$ cat config.mk
export PLATFORM = ihp-sg13g2
export DESIGN_NAME = traffic_phase_scheduler
export DESIGN_NICKNAME = d
export VERILOG_FILES = /design/src/rtl/traffic_phase_scheduler.sv
export SDC_FILE = /design/constraint.sdc
export NUM_CORES = 1
export LEC_CHECK = 0
export BUFFER_PORTS_ARGS = -buffer_cell sg13g2_buf_2
export CAP_MARGIN = 20
export CORE_ASPECT_RATIO = 0.8
export CORE_MARGIN = 20
export CORE_UTILIZATION = 38
export DETAILED_ROUTE_END_ITERATION = 16
export GPL_ROUTABILITY_DRIVEN = 0
export PLACE_DENSITY = 0.68
export SLEW_MARGIN = 20
export SYNTH_ARGS = -nofsm -noshare
export SYNTH_HDL_FRONTEND = slang
export SYNTH_SLANG_ARGS = --single-unit
$ cat constraint.sdc
create_clock -name clk -period 3.5 [get_ports clk]
set_input_delay 0 -clock clk [delete_from_list [all_inputs] [get_ports clk]]
set_output_delay 0 -clock clk [all_outputs]
set_load 0.05 [all_outputs]
$ cat src/rtl/traffic_phase_scheduler.sv
`default_nettype none
// ============================================================================
// Module   : traffic_phase_scheduler
// Brief    : Highway/farm-road phase sequencer with request latching,
//            emergency preemption and tick-timed phase durations.
// Revision : 1.0 - initial release
// ============================================================================
module traffic_phase_scheduler #(
  parameter int TIME_W = 6
) (
  input  logic              clk,
  input  logic              rst,
  input  logic              Tick_i,
  input  logic [TIME_W-1:0] ShortTime_i,
  input  logic [TIME_W-1:0] LongTime_i,
  input  logic              FarmCar_i,
  input  logic              PedReq_i,
  input  logic              Emerg_i,
  output logic              HG,
  output logic              HY,
  output logic              HR,
  output logic              FG,
  output logic              FY,
  output logic              FR,
  output logic              Walk_o,
  output logic [2:0]        Phase_o
);

  typedef enum logic [2:0] {
    HWY_GRN  = 3'd0,
    HWY_YEL  = 3'd1,
    ALL_RED1 = 3'd2,
    FARM_GRN = 3'd3,
    FARM_YEL = 3'd4,
    ALL_RED2 = 3'd5
  } state_t;

  state_t            r_state;
  state_t            w_next;
  logic [TIME_W-1:0] r_cnt;
  logic [TIME_W-1:0] r_dur;
  logic [TIME_W-1:0] w_dur_next;
  logic              r_car_pend;
  logic              r_ped_pend;
  logic              r_walk_latch;
  logic              w_done;
  logic              w_enter;
  logic              w_enter_fg;

  // Done either because the counter already reached dur, or it reaches it on this tick.
  assign w_done     = (r_cnt == r_dur) || (Tick_i && (r_cnt == (r_dur - TIME_W'(1))));
  assign w_enter    = (w_next != r_state);
  assign w_enter_fg = w_enter && (w_next == FARM_GRN);

  always_comb begin
    w_next = r_state;
    case (r_state)
      HWY_GRN:  if (w_done && (r_car_pend || r_ped_pend) && !Emerg_i) w_next = HWY_YEL;
      HWY_YEL:  if (w_done) w_next = ALL_RED1;
      ALL_RED1: if (w_done) w_next = FARM_GRN;
      FARM_GRN: if (Emerg_i || w_done) w_next = FARM_YEL;
      FARM_YEL: if (w_done) w_next = ALL_RED2;
      ALL_RED2: if (w_done) w_next = HWY_GRN;
      default:  w_next = HWY_GRN;
    endcase
  end

  always_comb begin
    w_dur_next = TIME_W'(1);
    case (w_next)
      HWY_GRN, FARM_GRN: if (LongTime_i != '0) w_dur_next = LongTime_i;
      HWY_YEL, FARM_YEL: if (ShortTime_i != '0) w_dur_next = ShortTime_i;
      default:           w_dur_next = TIME_W'(1);
    endcase
  end

  always_ff @(posedge clk) begin
    if (rst) begin
      r_state      <= HWY_GRN;
      r_cnt        <= '0;
      r_dur        <= '0;
      r_car_pend   <= 1'b0;
      r_ped_pend   <= 1'b0;
      r_walk_latch <= 1'b0;
    end else begin
      r_state <= w_next;
      if (w_enter) begin
        r_cnt <= '0;
        r_dur <= w_dur_next;
      end else if (Tick_i && (r_cnt < r_dur)) begin
        r_cnt <= r_cnt + TIME_W'(1);
      end
      // A new request on the clearing edge survives into the next cycle.
      r_car_pend <= FarmCar_i | (r_car_pend & ~w_enter_fg);
      r_ped_pend <= PedReq_i  | (r_ped_pend & ~w_enter_fg);
      if (w_enter_fg) r_walk_latch <= r_ped_pend;
    end
  end

  always_comb begin
    HG     = 1'b0;
    HY     = 1'b0;
    HR     = 1'b0;
    FG     = 1'b0;
    FY     = 1'b0;
    FR     = 1'b0;
    Walk_o = 1'b0;
    case (r_state)
      HWY_GRN:  begin HG = 1'b1; FR = 1'b1; end
      HWY_YEL:  begin HY = 1'b1; FR = 1'b1; end
      FARM_GRN: begin HR = 1'b1; FG = 1'b1; Walk_o = r_walk_latch; end
      FARM_YEL: begin HR = 1'b1; FY = 1'b1; end
      default:  begin HR = 1'b1; FR = 1'b1; end
    endcase
  end

  assign Phase_o = r_state;

endmodule
`default_nettype wire

==> impl_metrics.py, run 1 <==
metrics = {
    "sta": {
        "drv_slew": 0,
        "fanout_violations": 0,
        "setup_violations": 0,
        "slew_headroom_pct": 89.52,
        "finalCritPeriodShare_pct": 46.57,
        "skew_ps": 6.579,
        "hold_violations": 0,
        "tightest_slew_ps": 262.8,
        "fmax_mhz": 613.6,
        "fin_crit_ps": 1630,
        "setup_tns_ps": 0,
        "rsz0062_at_grt": "false",
    },
    "synthesis": {
        "synth.distinct_cells": 30,
        "synth-warning-count": 1,
        "yosysSeqAreaShare_pct": 37.70,
        "synth_seq_cells": 18,
        "syn_inst": 172,
        "syn_area_mm2": 0.002339,
        "syn_area_per_cell_um2": 13.60,
    },
    "layout": {
        "fin_cells": 226,
        "diodes": 0,
        "fill_cells": 345,
        "layout_commonest_cell": "buf_2",
        "syn2layout_area_growth_pct": 20.71,
        "drive_above_1_share_pct": 17.26,
        "multiInputGateArea_mm2": 0.001337,
        "nets": 244,
        "seqCellArea_um2": 881.8,
        "layout_common_cells": "buf_2 (27), nor2_1 (20), nand2_1 (20)",
    },
    "placement": {
        "dp_cells": 216,
        "dp_hpwl_um": 3579,
        "port_buffers": 27,
    },
    "floorplan": {
        "ios": 28,
        "die_width_um": 127.7,
        "die_h_um": 110.2,
        "tap_cells": 0,
        "rows": 17,
        "start_util_pct": 41.66,
        "dieArea_mm2": 0.01407,
        "core_mm2": 0.005614,
    },
    "detailed_routing": {
        "num_vias": 1268,
        "post-route-drc-count": 0,
        "wl_metal3_um": 2304,
        "top_layer": "Metal4",
        "antenna_left": 0,
        "dr.first_iter.drc_count": 48,
        "metal2_length_um": 2131,
        "wire_per_inst_um": 19.84,
        "first_pass_iters": 4,
        "viasPerCell": 5.611,
        "wl_metal4_um": 48,
        "totalWireLength_um": 4483,
    },
    "clock_tree": {
        "cts_htree_levels": 2,
        "cts_tree": "built",
        "clkLatencyLatePin_ps": 190,
        "post-cts-setup-buffers": 0,
        "clockBufferDepth": 2,
        "cts_buffers": 5,
        "clkTransAtPathRegs_ps": 40,
        "cts.sinks": 18,
        "clockRootBuffer": "buf_4",
    },
    "outcome": {
        "outcome": "complete, no violations",
    },
    "power": {
        "p_clk_share_pct": 10.8,
        "power_frac_comb_pct": 49.9,
        "p_switching_w": 0.0003803,
        "p_seq_share_pct": 39.4,
        "vdd_ir_drop_max_uv": 2125,
        "p_leak_nw": 184.8,
        "intPower_w": 0.0005948,
        "swShare_pct": 38.99,
        "power_density_mw_per_mm2": 345.4,
    },
    "critical_path": {
        "end_kind": "register",
        "r2r_start": "r_dur[3]$_SDFFE_PP0P_",
        "worstPathRequired_ps": 3570,
        "reg2reg_to": "r_dur[0]$_SDFFE_PP0P_",
        "cp-start-kind": "register",
        "arrival_ps": 1700,
        "path_class": "reg2reg",
        "r2r_slack_ps": 1870,
        "worst-path-max-fanout": 8,
        "worstSetupEndpoint": "r_dur[0]$_SDFFE_PP0P_",
        "reg2reg_depth": 8,
        "critical_path.startpoint": "r_dur[3]$_SDFFE_PP0P_",
    },
    "global_route": {
        "antenna_found_initial": 0,
        "grt_pass1_vias": 1344,
        "grt_max_degree": 9,
        "grt_pass1_wl_um": 7401,
        "grtUsageTotal_pct": 4.687,
        "grt-ovfl-total": 0,
    },
    "job": {
        "cap_violations": 0,
    },
    "hold_path": {
        "hold_path.class": "in2reg",
    },
}
-- through the flow --
stage / setup slack [ps] / cell area (um2) / total power [W] / hold slack, ps / util (%)
after floorplan: 1715 / 2462 / 0.0007997 / 94.54 / -
after global placement: 1960 / 2691 / 0.0008578 / 157.9 / 47.93
after detailed placement: 1903 / 2691 / 0.0008668 / 162.3 / 47.93
after CTS: 1885 / 2823 / 0.0009753 / 7.475 / 50.29
after global routing: 1715 / 2823 / 0.001039 / 24.92 / 50.29
final: 1870 / 2823 / 0.0009753 / 10.74 / 50.29
-- how the worst min path moves through the flow --
stage	from	end	cells after the start
finish	LongTime_i[5]	r_dur[5]$_SDFFE_PP0P_	3
global route	LongTime_i[5]	r_dur[5]$_SDFFE_PP0P_	3
CTS	LongTime_i[5]	r_dur[5]$_SDFFE_PP0P_	3
detailed placement	FarmCar_i	r_car_pend$_SDFF_PP0_	3
global placement	PedReq_i	r_ped_pend$_SDFF_PP0_	3
floorplan	FarmCar_i	r_car_pend$_SDFF_PP0_	2
-- state kept, by name, indices dropped and copies added (netlist names) --
| signal | flops |
|---|---|
| r_ped_pend | 1 |
| r_dur | 6 |
| r_walk_latch | 1 |
| r_car_pend | 1 |
| Phase_o | 3 |
| r_cnt | 6 |
-- cell families after synthesis --
family	after synthesis	share of synthesized area (%)
DFF	18	37.70
muxes	3	2.483
xor gates and xnor gates	10	6.206
other	1	0.3103
and+or+nand+nor	91	34.60
AOI/OAI and AO/OA	33	13.89
buffers and inverters	16	4.810
-- worst max-delay path: stages (launching register included) --
cell and delay, ps:
dfrbpq_1 240, xor2_1 170, xnor2_1 120, nand2_1 90, nor4_2 170, nand2b_1 210, mux2_2 260, a221oi_1 160
a21o_1 100
-- cell usage after synthesis --
master    number  area [um2]
a21o_1         2       25.40
a21oi_1       16       145.2
a221oi_1       3       43.55
a22oi_1        1       10.85
and2_1         2       18.14
and3_1         1       12.70
buf_1          4       29.03
buf_8          1       23.59
dfrbpq_1      18       881.8
inv_1         11       59.88
mux2_1         1       18.14
mux2_2         2       39.92
nand2_1       20       145.2
nand2b_1       6       54.43
nand3_1       18       163.3
nand3b_1       1       12.70
nor2_1        20       145.2
nor2_2         1       10.89
nor2b_1        8       72.58
nor2b_2        1       12.70
nor3_1         2       18.14
nor3_2         1       16.33
nor4_1         4       43.55
nor4_2         2       43.55
o21ai_1       11       99.79
or2_1          3       27.22
or3_1          1       12.70
tiehi          1       7.258
xnor2_1        6       87.09
xor2_1         4       58.06
-- routing by layer --
metal	vias up	GRT usage, %
Metal5	-	0
Metal4	0	0
Metal3	18	8.610
Metal2	562	10.28
Metal1	688	-
-- cell type report --
type,instances,area share [%]
repair buffers,35,11.70
clock buffers,5,2.571
multi-input cells,137,47.36
flip-flops and latches,18,31.23
inverters,11,2.121
clock inverters,2,0.3856
tie cells,18,4.627
-- power by group through the flow --
stage | logic (W) | clock network (W) | registers (W)
floorplan | 0.000409 | 0 | 0.000390
global placement | 0.000472 | 0 | 0.000386
detailed placement | 0.000479 | 0 | 0.000388
CTS | 0.000483 | 0.000108 | 0.000385
global route | 0.000531 | 0.000118 | 0.000391
finish | 0.000486 | 0.000105 | 0.000384
-- what timing repair did --
action / in CTS / in global routing
resized for setup: 0 / 0
hold endpoints to repair: 3 / 0
hold buffers: 3 / 0
Note: power is estimated with default switching activity, not from simulation.
==> run 2, diff against run 1 <==
Settings changed: PLACE_DENSITY 0.68 to 0.71.
Clock period 3.5 ns to 1.45 ns, I/O delays scaled along.
==> run 2 against run 1 <==
  * The run now ends with negative setup slack unresolved
  * Cell count up 9.7%
  * Critical path depth up 3
  * Sequential cell count unchanged
  * Non-clock buffer count up 22
  * Clock power up 140%
  * Clock skew down 1.5 ps
  * Critical path type unchanged
  * Register-to-register slack worse by 1900 ps
==> impl_metrics.py, run 2 (synthesis gave the netlist of run 1 again) <==
metrics = {
    "outcome": {
        "outcome": "complete, but fails checks",
        "violations": "negative setup slack",
    },
    "global_route": {
        "antenna_found_initial": 0,
        "grt-ovfl-total": 0,
        "grt_pass1_vias": 1361,
        "grtUsageTotal_pct": 4.904,
        "grt_pass1_wl_um": 7790,
        "grt_max_degree": 9,
    },
    "floorplan": {
        "ios": 28,
        "core_mm2": 0.005614,
        "dieArea_mm2": 0.01407,
        "die_h_um": 110.2,
        "rows": 17,
        "start_util_pct": 41.66,
        "tap_cells": 0,
        "die_width_um": 127.7,
    },
    "critical_path": {
        "end_kind": "register",
        "worstPathRequired_ps": 1520,
        "critPathMostFrequentCell": "buf_1",
        "cp.depth": 11,
        "crit_family": "simple AND/OR/NAND/NOR gates",
        "worst-path-max-fanout": 6,
        "cp-start-kind": "register",
        "path_class": "reg2reg",
        "crit_chain": "buf_1, nor4_2, buf_1, a21oi_1, nor2b_1, nor4_2, o21ai_1, buf_1, nor2b_2, nand2_1, nand3_1",
        "crit_slowest_cell": "o21ai_1",
        "crit_buf_inv": 3,
        "reg2reg_depth": 11,
        "slowest_delay_ps": 220,
        "arrival_ps": 1550,
    },
    "detailed_routing": {
        "post-route-drc-count": 0,
        "num_vias": 1306,
        "viasPerCell": 5.266,
        "totalWireLength_um": 4750,
        "wl_metal3_um": 2110,
        "metal2_length_um": 2584,
        "wl_metal4_um": 55,
        "wire_per_inst_um": 19.15,
        "top_layer": "Metal4",
        "antenna_left": 0,
        "dr.first_iter.drc_count": 49,
        "first_pass_iters": 4,
    },
    "placement": {
        "dp_slack_ps": -1.600,
        "placed_area_mm2": 0.002823,
        "port_buffers": 27,
        "dp_hpwl_um": 3767,
        "dp_cells": 232,
    },
    "layout": {
        "layout_commonest_cell": "buf_2",
        "fill_cells": 346,
        "drive_above_1_share_pct": 25.40,
        "fin_area_mm2": 0.003090,
        "diodes": 0,
        "nets": 266,
        "layout_common_cells": "buf_2 (33), buf_1 (19)",
        "syn2layout_area_growth_pct": 32.12,
        "fin_cells": 248,
    },
    "sta": {
        "setup_slack_ps": -32.20,
        "fin_crit_ps": 1482,
        "fmax_mhz": 674.7,
        "tightest_slew_ps": 249.0,
        "finalCritPeriodShare_pct": 102.2,
        "rsz0062_at_grt": "true",
        "setup_violations": 4,
        "skew_ps": 5.099,
        "fanout_violations": 0,
        "drv_slew": 0,
        "hold_violations": 0,
        "slew_headroom_pct": 90.07,
        "setup_tns_ps": -73.78,
        "hold_ws_ps": 17.45,
    },
    "power": {
        "p_leak_nw": 168.2,
        "vdd_ir_drop_max_uv": 15460,
        "power_density_mw_per_mm2": 865.5,
    },
    "job": {
        "cap_violations": 0,
    },
    "clock_tree": {
        "cts_tree": "built",
        "clkTransAtPathRegs_ps": 40,
        "clockRootBuffer": "buf_4",
        "clkLatencyLatePin_ps": 190,
        "cts_htree_levels": 2,
        "cts_buffers": 5,
        "clockBufferDepth": 2,
        "cts.sinks": 18,
    },
    "hold_path": {
        "hold_path.class": "in2reg",
        "whs_path_depth": 3,
    },
}
[run 2: area by class of cell]
cell class	instances	area [um2]	area share [%]
Clock buffer	5	72.58	2.349
Clock inverter	2	10.89	0.3523
Inverter	11	59.88	1.938
Multi-Input combinational cell	137	1392	45.04
Sequential cell	18	890.9	28.83
Tie cell	18	130.6	4.228
Timing Repair Buffer	57	533.4	17.26
[run 2: repair_timing]
action	CTS	global route
gates resized for setup	5	17
pin swaps	3	18
setup buffers	0	6
hold endpoints to repair	3	0
hold buffers	3	0
setup endpoints to repair	11	18
[run 2: worst paths after layout]
path                                             from                    end  slack, ps
worst max-delay path            r_dur[3]$_SDFFE_PP0P_  r_dur[4]$_SDFFE_PP0P_        -30
worst max register to register  r_dur[3]$_SDFFE_PP0P_  r_dur[4]$_SDFFE_PP0P_        -30
worst min-delay path                    LongTime_i[4]  r_dur[4]$_SDFFE_PP0P_         20
worst min register to register  r_car_pend$_SDFF_PP0_  r_car_pend$_SDFF_PP0_        310
[run 2: report_power, final]
| part | internal (W) | switching, W |
|---|---|---|
| sequential | 0.000842 | 0.0000965 |
| clock | 0.000131 | 0.000122 |
| combinational | 0.000699 | 0.000783 |
[run 2: per-stage QoR]
| stage | utilization [%] | power, W |
|---|---|---|
| after detailed placement | 50.29 | 0.002213 |
| after global placement | 50.29 | 0.002205 |
| after floorplan | - | 0.001942 |
| final | 55.04 | 0.002674 |
| after global routing | 55.04 | 0.002870 |
| after CTS | 52.88 | 0.002490 |
[run 2: worst reg2reg max path, stage delays in order, from the launching register on]
cell and delay, ps:
dfrbpq_2 210, buf_1 80, nor4_2 130, buf_1 100, a21oi_1 30, nor2b_1 80, nor4_2 50, o21ai_1 220
buf_1 120, nor2b_2 180, nand2_1 100, nand3_1 50
[run 2: metal layers]
metal	track usage, %	vias to the layer above
Metal5	0	-
Metal4	0	0
Metal3	8.121	10
Metal2	11.89	563
Metal1	-	733
==> run 3, diff against run 2 <==
Settings changed: SETUP_SLACK_MARGIN from default to 0.2.
==> run 3 against run 2 <==
  * The flow now finishes without violations
  * Combinational power rose by 5%
  * Critical path depth fell by 3
  * Sequential power rose by 2%
  * Non-clock buffer count fell by 1
  * Routed wire length rose by 0.95%
  * Critical path type unchanged
==> impl_metrics.py, run 3 (synthesis gave the netlist of run 1 again) <==
metrics = {
    "layout": {
        "seqCellArea_um2": 899.9,
        "nets": 265,
        "diodes": 0,
        "layout_common_cells": "buf_2 (31), buf_1 (20), nand2_1 (19), tiehi (18), nand3_1 (18)",
        "multiInputGateArea_mm2": 0.001408,
        "fin_cells": 248,
        "layout_commonest_cell": "buf_2",
        "drive_above_1_share_pct": 28.23,
        "fill_cells": 332,
        "syn2layout_area_growth_pct": 32.97,
        "postLayoutCoreUtil_pct": 55.40,
    },
    "detailed_routing": {
        "wire_per_inst_um": 19.33,
        "viasPerCell": 5.335,
        "first_pass_iters": 4,
        "dr.first_iter.drc_count": 61,
        "totalWireLength_um": 4795,
        "num_vias": 1323,
        "antenna_left": 0,
        "post-route-drc-count": 0,
    },
    "floorplan": {
        "start_util_pct": 41.66,
        "dieArea_mm2": 0.01407,
        "die_h_um": 110.2,
        "core_mm2": 0.005614,
        "ios": 28,
        "die_width_um": 127.7,
        "tap_cells": 0,
        "rows": 17,
    },
    "critical_path": {
        "critical_path.startpoint": "r_dur[1]$_SDFFE_PP0P_",
        "path_class": "reg2reg",
        "end_kind": "register",
        "worst-path-max-fanout": 7,
        "reg2reg_depth": 8,
        "r2r_slack_ps": 40,
        "reg2reg_to": "r_dur[0]$_SDFFE_PP0P_",
        "cp-start-kind": "register",
        "arrival_ps": 1480,
        "worstPathRequired_ps": 1520,
        "r2r_start": "r_dur[1]$_SDFFE_PP0P_",
    },
    "sta": {
        "fin_crit_ps": 1410,
        "finalCritPeriodShare_pct": 97.24,
        "skew_ps": 2.369,
        "hold_violations": 0,
        "fmax_mhz": 709.2,
        "setup_tns_ps": 0,
        "slew_headroom_pct": 91.10,
        "setup_violations": 0,
        "rsz0062_at_grt": "true",
        "tightest_slew_ps": 223.2,
        "hold_ws_ps": 7.461,
        "drv_slew": 0,
        "fanout_violations": 0,
    },
    "clock_tree": {
        "cts_tree": "built",
        "clkTransAtPathRegs_ps": 40,
        "clockBufferDepth": 2,
        "cts_buffers": 5,
        "cts_htree_levels": 2,
        "clockRootBuffer": "buf_4",
        "cts.sinks": 18,
        "clkLatencyLatePin_ps": 190,
    },
    "power": {
        "power.total_w": 0.002774,
        "vdd_ir_drop_max_uv": 12290,
        "power_density_mw_per_mm2": 891.9,
        "p_leak_nw": 170.1,
    },
    "global_route": {
        "grtUsageTotal_pct": 4.955,
        "grt-ovfl-total": 0,
        "antenna_found_initial": 0,
        "grt_pass1_wl_um": 7855,
        "grt_pass1_vias": 1379,
        "grt_max_degree": 9,
    },
    "hold_path": {
        "hold_path.class": "in2reg",
        "whs_path_depth": 3,
        "holdCritStartpoint": "LongTime_i[2]",
        "hold_path_end": "r_dur[2]$_SDFFE_PP0P_",
    },
    "placement": {
        "port_buffers": 27,
        "dp_hpwl_um": 3618,
        "dp_cells": 223,
    },
    "job": {
        "cap_violations": 0,
    },
    "outcome": {
        "outcome": "complete, no violations",
    },
}
==> run 3: what timing repair did <==
action,4_1_cts,5_1_grt
endpoints found under the setup margin,18,18
resized for setup,5,11
setup buffers,11,3
hold buffers,3,0
endpoints found under the hold margin,3,0
pin swaps,4,4
==> run 3: cell type report <==
class,instances,area share (%)
clock inverter,2,0.3501
tie,18,4.201
multi-input combinational,137,45.27
clock buffer,6,2.567
inverter,11,1.925
timing repair buffer,56,16.74
sequential,18,28.94
==> run 3: how the worst max path moves through the flow <==
stage               slack, ps                     to  cells after the start
floorplan                  80  r_dur[0]$_SDFFE_PP0P_                      9
global placement           50  r_dur[0]$_SDFFE_PP0P_                      8
detailed placement          6  r_dur[0]$_SDFFE_PP0P_                      8
CTS                        30  r_dur[0]$_SDFFE_PP0P_                      8
global route             -100  r_dur[0]$_SDFFE_PP0P_                      8
finish                     40  r_dur[0]$_SDFFE_PP0P_                      8
==> run 3: layer usage <==
layer	track usage, %	wire length [um]	share of wire (%)	vias to the layer above
Metal5	0	0	0	-
Metal4	0	60	1.3	0
Metal3	8.558	2233	47	18
Metal2	11.57	2502	52	577
Metal1	-	-	-	728
==> run 3: metrics by stage <==
step / area [um2] / setup WS [ps]
after global routing: 3110 / -96.68
final: 3110 / 40.01
after floorplan: 2527 / 81.06
after CTS: 3039 / 27.92
after detailed placement: 2787 / 6.005
after global placement: 2787 / 48.43
==> run 3: worst max-delay path: stages (launching register included) <==
cell      delay [ps]
dfrbpq_2         220
nor4_2           170
o21ai_1           70
nor2b_2          100
nor4_2           150
nand2b_2         140
mux2_2           190
a221oi_1         160
a21o_1           100
==> run 3: power breakdown <==
group | switching, W | internal [W]
Clock | 0.000129 | 0.000139
Combinational | 0.000808 | 0.000741
Sequential | 0.000107 | 0.000851
Total | 0.00104 | 0.00173
